--- config.mk ---
export PLATFORM = asap7
export DESIGN_NAME = instr_fetch_stage_flat
export DESIGN_NICKNAME = d
export VERILOG_FILES = /design/src/rtl/instr_fetch_stage_if.sv /design/src/rtl/instr_fetch_stage.sv /design/src/flat_wrapper.sv
export SDC_FILE = /design/constraint.sdc
export NUM_CORES = 1
export LEC_CHECK = 0
export ABC_AREA = 1
export BUFFER_PORTS_ARGS = -buffer_cell BUFx2_ASAP7_75t_R
export CAP_MARGIN = 10
export CORE_ASPECT_RATIO = 1.25
export CORE_MARGIN = 0.5
export CORE_UTILIZATION = 25
export CORNER = TC
export DETAILED_ROUTE_END_ITERATION = 12
export GPL_TIMING_DRIVEN = 0
export PLACE_DENSITY = 0.48
export REMOVE_ABC_BUFFERS = 1
export SLEW_MARGIN = 10
export SYNTH_ARGS = -nofsm -noshare
export SYNTH_HDL_FRONTEND = slang
export SYNTH_SLANG_ARGS = --single-unit
--- constraint.sdc ---
# times in ps, capacitances in fF
create_clock -name clk -period 788 [get_ports clk]
set_input_delay 157.6 -clock clk [delete_from_list [all_inputs] [get_ports clk]]
set_output_delay 157.6 -clock clk [all_outputs]
set_load 10 [all_outputs]
--- src/rtl/instr_fetch_stage_if.sv ---
// Fetch-stage bus bundle: instruction-memory req/ack port, redirect input
// from execute, and the valid/ready output toward decode.
//   master : the fetch stage (drives imem_req/addr and the id_* buffer outputs)
//   slave  : the environment (memory, execute redirect, decode consumer)
interface instr_fetch_stage_if;
  logic        imem_req;
  logic [31:0] imem_addr;
  logic        imem_ack;
  logic [31:0] imem_data;
  logic        redirect;
  logic [31:0] redirect_pc;
  logic        id_valid;
  logic        id_ready;
  logic [31:0] id_instr;
  logic [31:0] id_pc_plus8;

  modport master (
    output imem_req, imem_addr, id_valid, id_instr, id_pc_plus8,
    input  imem_ack, imem_data, redirect, redirect_pc, id_ready
  );

  modport slave (
    input  imem_req, imem_addr, id_valid, id_instr, id_pc_plus8,
    output imem_ack, imem_data, redirect, redirect_pc, id_ready
  );
endinterface

--- src/rtl/instr_fetch_stage.sv ---
// Instruction fetch stage. Owns the PC, keeps at most one request
// outstanding to instruction memory (zero-wait or multi-cycle ack), and
// holds each fetched word in a one-entry buffer toward decode. A redirect
// from execute overrides everything: it empties the buffer, reloads the PC
// and, if a request is still in flight, lets it finish with its data dropped.
//   clk   : rising-edge clock
//   reset : asynchronous, active-high
//   bus   : instr_fetch_stage_if.master (imem_*, redirect*, id_*)
module instr_fetch_stage #(
  parameter logic [31:0] InitAddress = 32'h0
) (
  input  logic                   clk,
  input  logic                   reset,
  instr_fetch_stage_if.master    bus
);

  typedef enum logic [1:0] {IDLE, BUSY, SQUASH} state_e;

  state_e      state_q, state_d;
  logic [31:0] pc_q, pc_d;
  logic [31:0] fetch_addr_q, fetch_addr_d;
  logic        valid_q, valid_d;
  logic [31:0] instr_q, instr_d;
  logic [31:0] pc8_q, pc8_d;

  logic        can_issue;
  logic        req;
  logic [31:0] redir_pc;

  // Target is word-aligned; low bits from execute are ignored.
  assign redir_pc = bus.redirect_pc & ~32'h3;

  // A new fetch may only go out if its ack can land in an empty or
  // draining buffer, which keeps one request outstanding at most.
  assign can_issue = !valid_q || bus.id_ready;

  always_comb begin
    req = 1'b0;
    case (state_q)
      IDLE:    req = can_issue && !bus.redirect;
      default: req = 1'b1;  // address must stay held until the ack
    endcase
    if (reset) req = 1'b0;
  end

  assign bus.imem_req    = req;
  assign bus.imem_addr   = (state_q == IDLE) ? pc_q : fetch_addr_q;
  assign bus.id_valid    = valid_q;
  assign bus.id_instr    = instr_q;
  assign bus.id_pc_plus8 = pc8_q;

  always_comb begin
    state_d      = state_q;
    pc_d         = pc_q;
    fetch_addr_d = fetch_addr_q;
    valid_d      = valid_q;
    instr_d      = instr_q;
    pc8_d        = pc8_q;

    if (valid_q && bus.id_ready) valid_d = 1'b0;

    case (state_q)
      IDLE: begin
        if (bus.redirect) begin
          pc_d    = redir_pc;
          valid_d = 1'b0;
        end else if (req) begin
          fetch_addr_d = pc_q;
          if (bus.imem_ack) begin
            valid_d = 1'b1;
            instr_d = bus.imem_data;
            pc8_d   = pc_q + 32'd8;
            pc_d    = pc_q + 32'd4;
          end else begin
            state_d = BUSY;
          end
        end
      end
      BUSY: begin
        if (bus.redirect) begin
          pc_d    = redir_pc;
          valid_d = 1'b0;
          state_d = bus.imem_ack ? IDLE : SQUASH;
        end else if (bus.imem_ack) begin
          valid_d = 1'b1;
          instr_d = bus.imem_data;
          pc8_d   = fetch_addr_q + 32'd8;
          pc_d    = fetch_addr_q + 32'd4;
          state_d = IDLE;
        end
      end
      default: begin  // SQUASH: wait out the stale request, drop its data
        if (bus.redirect) begin
          pc_d    = redir_pc;
          valid_d = 1'b0;
        end
        if (bus.imem_ack) state_d = IDLE;
      end
    endcase
  end

  always_ff @(posedge clk or posedge reset) begin
    if (reset) begin
      state_q      <= IDLE;
      pc_q         <= InitAddress;
      fetch_addr_q <= 32'h0;
      valid_q      <= 1'b0;
      instr_q      <= 32'h0;
      pc8_q        <= 32'h0;
    end else begin
      state_q      <= state_d;
      pc_q         <= pc_d;
      fetch_addr_q <= fetch_addr_d;
      valid_q      <= valid_d;
      instr_q      <= instr_d;
      pc8_q        <= pc8_d;
    end
  end

endmodule

--- src/flat_wrapper.sv ---
// flat-port wrapper written by rule: the top's interface ports become plain ports
module instr_fetch_stage_flat 
#(
  parameter logic [31:0] InitAddress = 32'h0
)
  (clk, reset, bus_imem_req, bus_imem_addr, bus_id_valid, bus_id_instr, bus_id_pc_plus8, bus_imem_ack, bus_imem_data, bus_redirect, bus_redirect_pc, bus_id_ready);
  instr_fetch_stage_if bus_i ();
  input  logic clk;
  input  logic reset;
  output wire logic [$bits(bus_i.imem_req)-1:0] bus_imem_req;
  output wire logic [$bits(bus_i.imem_addr)-1:0] bus_imem_addr;
  output wire logic [$bits(bus_i.id_valid)-1:0] bus_id_valid;
  output wire logic [$bits(bus_i.id_instr)-1:0] bus_id_instr;
  output wire logic [$bits(bus_i.id_pc_plus8)-1:0] bus_id_pc_plus8;
  input wire logic [$bits(bus_i.imem_ack)-1:0] bus_imem_ack;
  input wire logic [$bits(bus_i.imem_data)-1:0] bus_imem_data;
  input wire logic [$bits(bus_i.redirect)-1:0] bus_redirect;
  input wire logic [$bits(bus_i.redirect_pc)-1:0] bus_redirect_pc;
  input wire logic [$bits(bus_i.id_ready)-1:0] bus_id_ready;
  assign bus_imem_req = bus_i.imem_req;
  assign bus_imem_addr = bus_i.imem_addr;
  assign bus_id_valid = bus_i.id_valid;
  assign bus_id_instr = bus_i.id_instr;
  assign bus_id_pc_plus8 = bus_i.id_pc_plus8;
  assign bus_i.imem_ack = bus_imem_ack;
  assign bus_i.imem_data = bus_imem_data;
  assign bus_i.redirect = bus_redirect;
  assign bus_i.redirect_pc = bus_redirect_pc;
  assign bus_i.id_ready = bus_id_ready;
  instr_fetch_stage #(.InitAddress(InitAddress)) u_core (.clk(clk), .reset(reset), .bus(bus_i));
endmodule
-- Yosys cells after proc, flatten, opt, wreduce, memory -nomap -nowiden
Index checks and enable logic that the tools add are counted.
- register bits: 131
- latch bits: 0
- bits in writable memories: 0
- memory bits (read-only): 0
- word-level logic and storage cells: 69
- memories: 0
- add/sub/neg operators: 4
- $mul: 0
- divide/modulo/power cells: 0
- order comparisons: 0
- eq/ne operators: 10
- shifts and indexed selects: 0
- mux-type cells: 35
- bitwise gates (word level): 1
- reduce and logical (&&, ||, !) cells: 13
- operators by type and width (operator ; number):
    32-bit two-way mux ; 16
    32-bit one-hot mux with 2 select lines ; 3
    32-bit by 3-bit adder with 32-bit output (second input constant) ; 2
    32-bit by 4-bit adder with 32-bit output (second input constant) ; 2
    2-bit two-way mux ; 6
    2-bit inequality test (second input constant) ; 6
    3-bit inequality test (second input constant) ; 3
    1-bit two-way mux ; 8
    4-bit AND reduction ; 2
    3-bit AND reduction ; 2
    6-bit AND reduction ; 1
    2-bit one-hot mux with 2 select lines ; 1
    3-bit nonzero test ; 1
    2-bit by 1-bit equality test with 1-bit output (second input constant) ; 1
    1-bit logical AND ; 2
    1-bit logical NOT ; 2
    2-bit logical NOT ; 1
    1-bit one-hot mux with 2 select lines ; 1
    2-bit nonzero test ; 1
    1-bit logical OR ; 1
    1-bit inverter ; 1

-- Logic depth before layout (Yosys ltp)
- word-level depth: 8
- gate-level depth with buffers: 14
- depth with buffers taken out: 12

-- Worst setup path before layout
OpenSTA, ideal clock, no wires.
- kind: input -> output
- start: input bus_redirect
- end: output bus_imem_req
- arrival: 298.5 ps
- path slack: 331.9 ps
- cell stages on the path: 4
- path buffers: 0
- cells stage by stage: INVx1 > OAI21x1 > AO21x1 > INVx1
- word-level cells in the longest chain between the ends: 4
- RTL lines (element ; RTL line ; source):
    start, declared ; flat_wrapper.sv:17 ; input wire logic [$bits(bus_i.redirect)-1:0] bus_redirect;
    1-bit logical NOT ; instr_fetch_stage.sv:40 ; IDLE: req = can_issue && !bus.redirect;
    1-bit logical AND ; instr_fetch_stage.sv:40 ;
    1-bit two-way mux ; instr_fetch_stage.sv:39 ; case (state_q)
    1-bit two-way mux ; instr_fetch_stage.sv:43 ; if (reset) req = 1'b0;
    end, declared ; flat_wrapper.sv:10 ; output wire logic [$bits(bus_i.imem_req)-1:0] bus_imem_req;
No other way between the ends.

-- Worst setup path in the final report
- start: register u_core.state_q[0]
- end: register u_core.pc_q[24]
- word-level cells in the longest chain between the ends: 5
- elaborated cells between the ends (all ways): 10
- classes of those cells: 4 x eq/ne; 3 x mux; 3 x reduce/logical
- RTL lines (element ; RTL line ; source):
    start, declared ; instr_fetch_stage.sv:19 ; state_e state_q, state_d;
    start signal, assigned ; instr_fetch_stage.sv:111 ; state_q <= state_d;
    2-bit logical NOT ; instr_fetch_stage.sv:39, instr_fetch_stage.sv:62 ;
    1-bit two-way mux ; instr_fetch_stage.sv:39 ;
    1-bit two-way mux ; instr_fetch_stage.sv:43 ;
    3-bit inequality test (no source line) ; - ;
    4-bit AND reduction (no source line) ; - ;
    end signal, assigned ; instr_fetch_stage.sv:105 ; pc_q <= InitAddress;
    end signal, assigned ; instr_fetch_stage.sv:112 ; pc_q <= pc_d;
    end, declared ; instr_fetch_stage.sv:20 ; logic [31:0] pc_q, pc_d;
Parallel ways exist; a longest one is shown, timed or not.
A chain may end at the register's enable or synchronous reset.

==> flow_metrics.env <==
export IMPL_cp_num_buf_inv=2
export IMPL_nets=1499
export IMPL_fillers=2776
export IMPL_worstHoldPathType="flop to flop"
export IMPL_synthesis_instances=1162
export IMPL_yosys_warnings=1
export IMPL_n_antenna_cell=0
export IMPL_grt_pass1_wl_mm=5.65
export IMPL_cts_root_buf="BUFx8"
export IMPL_p_leak_uw=0.118
export IMPL_hold_viol_final=0
export IMPL_rsz0062_at_grt="false"
export IMPL_fp_dieArea_um2=620
export IMPL_gp_congestion=0.543
export IMPL_area_delta_synth_final_pct=20.8
export IMPL_io_pins=167
export IMPL_synthesis_area_um2=143
export IMPL_gr_total_overflow=0
export IMPL_slew_violations=0
export IMPL_irDropWorstVdd_uv=2020
export IMPL_synth_xor_area_frac=0.0205
export IMPL_cp_slowest_cell="DFFASRHQNx1"
export IMPL_vias_per_cell=6.53
export IMPL_die_h_um=27.7
export IMPL_path_max_fanout=32
export IMPL_finalCritPeriodShare=0.950
export IMPL_crit_type="flop to flop"
export IMPL_rows=98
export IMPL_ant_nets=0
export IMPL_async_reset_ff_frac=1.00
export IMPL_yosysTopAreaCell="DFFASRHQNx1"
export IMPL_clockBufferDepth=2
export IMPL_synth_cell_types=42
export IMPL_skew_ps=6.82
export IMPL_dp_slack_ps=-1.35
export IMPL_fin_ws_ps=39.2
export IMPL_status="finished clean"
export IMPL_ys_ff_latch=131
export IMPL_crit_required_ps=859
export IMPL_min_period_ps=749
export IMPL_critPathTopFamily="simple AND/OR/NAND/NOR gates"
export IMPL_dp_hpwl_mm=2.91
export IMPL_grt_pass1_vias=9948
export IMPL_grt_max_degree=51
export IMPL_cts_sinks=131
export IMPL_drc=0
export IMPL_cts_tree="built"
export IMPL_synth_fa_ha_area_frac=0
export IMPL_setup_viol=0
export IMPL_syn_area_per_cell_um2=0.123
export IMPL_rrSetupSlack_ps=39
export IMPL_coreArea_um2=563
export IMPL_num_vias=10704
export IMPL_synth_common_cells="NOR2x1 (202), INVx1 (176), AO21x1 (150)"
export IMPL_start_util=0.253
export IMPL_grt_usage=0.0736
export IMPL_routed_wl_mm=3.69
export IMPL_yosys_area_share_simple=0.280
export IMPL_drtIter0Drc=170
export IMPL_synth_ff_type="DFFASRHQNx1"
export IMPL_drive_above_1_share=0.216
export IMPL_wl_per_cell_um=2.25
export IMPL_cts_setup_buffers=0
export IMPL_relSlewSlack=0.140
export IMPL_fmax_mhz=1340
export IMPL_cap_violations=0
export IMPL_max_stage_delay_ps=149
export IMPL_p_per_area_nw_per_um2=6820
export IMPL_fp_dieW_um=22.4
export IMPL_synth_seq_area_share=0.348
export IMPL_cts_clk_slew_worst_paths_ps=12
export IMPL_synth_area_leaders="DFFASRHQNx1 (35%), NOR2x1 (12%), AO21x1 (9.2%)"
export IMPL_yosysTopAreaCellShare=0.348
export IMPL_cts_hold_buf=0
export IMPL_cts_max_level=4
export IMPL_start_kind="flop"
export IMPL_cp_end_kind="flop"
export IMPL_dp_cells=1607
export IMPL_fin_tns_setup_ps=0
export IMPL_synth_compound_area_frac=0.254
export IMPL_synth_comb_area_leader="simple AND/OR/NAND/NOR gates"
export IMPL_cts_buffers=17
export IMPL_synth_most_common_cell="NOR2x1"
export IMPL_crit_chain="AND2x2 -> BUFx12 -> AO21x1 -> AO21x1 -> NAND2x1 -> INVx3 -> AO22x1 -> OR3x1"
export IMPL_path_common_cell="AO21x1"
export IMPL_layout_cells_non_filler=1639
export IMPL_worstPathArrival_ps=819
export IMPL_tightest_slew_ps=275
export IMPL_port_buffers=164
export IMPL_clock_latency_ps=80
export IMPL_drt_first_pass_iters=4
## worst reg2reg max path, stage by stage, from the launching register on
cell and delay [ps]:
DFFASRHQNx1 149, AND2x2 106, BUFx12 61, AO21x1 47
AO21x1 41, NAND2x1 111, INVx3 118, AO22x1 75
OR3x1 31
## placed cells by master, fill, tap and decap left out, types with 6 or more instances in the layout
cell / count
AND2x2: 27
AND3x1: 46
AND4x1: 6
AO21x1: 150
AO22x1: 8
AOI21x1: 44
AOI22x1: 13
BUFx16f: 20
BUFx2: 166
BUFx6f: 10
BUFx8: 7
DFFASRHQNx1: 131
INVx1: 174
NAND2x1: 84
NAND3x1: 22
NOR2x1: 202
NOR3x1: 10
OA21x2: 29
OAI21x1: 81
OR3x1: 7
OR4x1: 8
TIEHIx1: 131
XOR2x2: 10
## kinds of logic (layout without fill, tap and decap cells)
family / count (synthesis) / count (layout)
simple gates: 421 / 421
xor+xnor: 18 / 18
other cells: 1 / 131
buf+inv: 247 / 398
compound gates: 344 / 344
flops: 131 / 131
## report_power, final
group / total [µW] / switching (µW) / leakage (µW) / internal, µW
clock network: 274 / 94.7 / 0.0109 / 179
registers: 334 / 74.4 / 0.0225 / 259
logic: 569 / 379 / 0.0848 / 190
total: 1180 / 548 / 0.118 / 629
## path summary, 6_finish.rpt
kind / start / end / depth (start not counted)
setup reg to reg: u_core.state_q[0]$_DFFE_PP0P_ / u_core.pc_q[24]$_DFFE_PP0P_ / 8
hold reg to reg: u_core.bus.id_pc_plus8[11]$_DFFE_PP0P_ / u_core.bus.id_pc_plus8[11]$_DFFE_PP0P_ / 1
hold / removal: u_core.bus.id_pc_plus8[11]$_DFFE_PP0P_ / u_core.bus.id_pc_plus8[11]$_DFFE_PP0P_ / 1
setup / recovery: u_core.state_q[0]$_DFFE_PP0P_ / u_core.pc_q[24]$_DFFE_PP0P_ / 8
min in group asynchronous: reset / u_core.bus.id_pc_plus8[0]$_DFFE_PP0P_ / 2
max in group asynchronous: reset / u_core.bus.id_instr[16]$_DFFE_PP0P_ / 4
## flip-flops by register name (all words and copies together), names as in the netlist
signal	cells
u_core.bus.id_pc_plus8	32
u_core.bus.id_instr	32
u_core.fetch_addr_q	32
u_core.state_q	2
u_core.bus.id_valid	1
u_core.pc_q	32
## through the flow
stage               utilization  area, µm²  total power (µW)  hold WS, ps
floorplan                     -        143               795         54.9
global placement          0.285        160               904         58.2
detailed placement        0.293        165               909         58.8
CTS                       0.306        172              1190         58.5
global route              0.306        172              1220         60.4
finish                    0.306        172              1180         57.7
## cell type report
type                    instances  area (µm²)  area share
flip-flops and latches        131        49.7       0.288
inverters                     180        8.05      0.0467
multi-input cells             783        79.2       0.459
clock buffers                  26        6.71      0.0389
clock inverters                 6       0.496     0.00288
tie cells                     131        5.73      0.0332
repair buffers                186        16.9      0.0979
well taps                     196        5.72      0.0332
## per-layer routing
layer	vias up	global-route usage	wire [µm]
M6	0	0	0
M5	0	0.0187	95
M3	446	0.153	1870
M1	4153	-	-
M4	103	0.0233	287
M7	-	0	0
M2	6002	0.164	1440
## repair_timing
| item | CTS | global route |
|---|---|---|
| endpoints found under the hold margin | 0 | 0 |
| setup endpoints to repair | 0 | 5 |
| resized for setup | 0 | 1 |
Note: power is estimated with default switching activity, not from simulation.
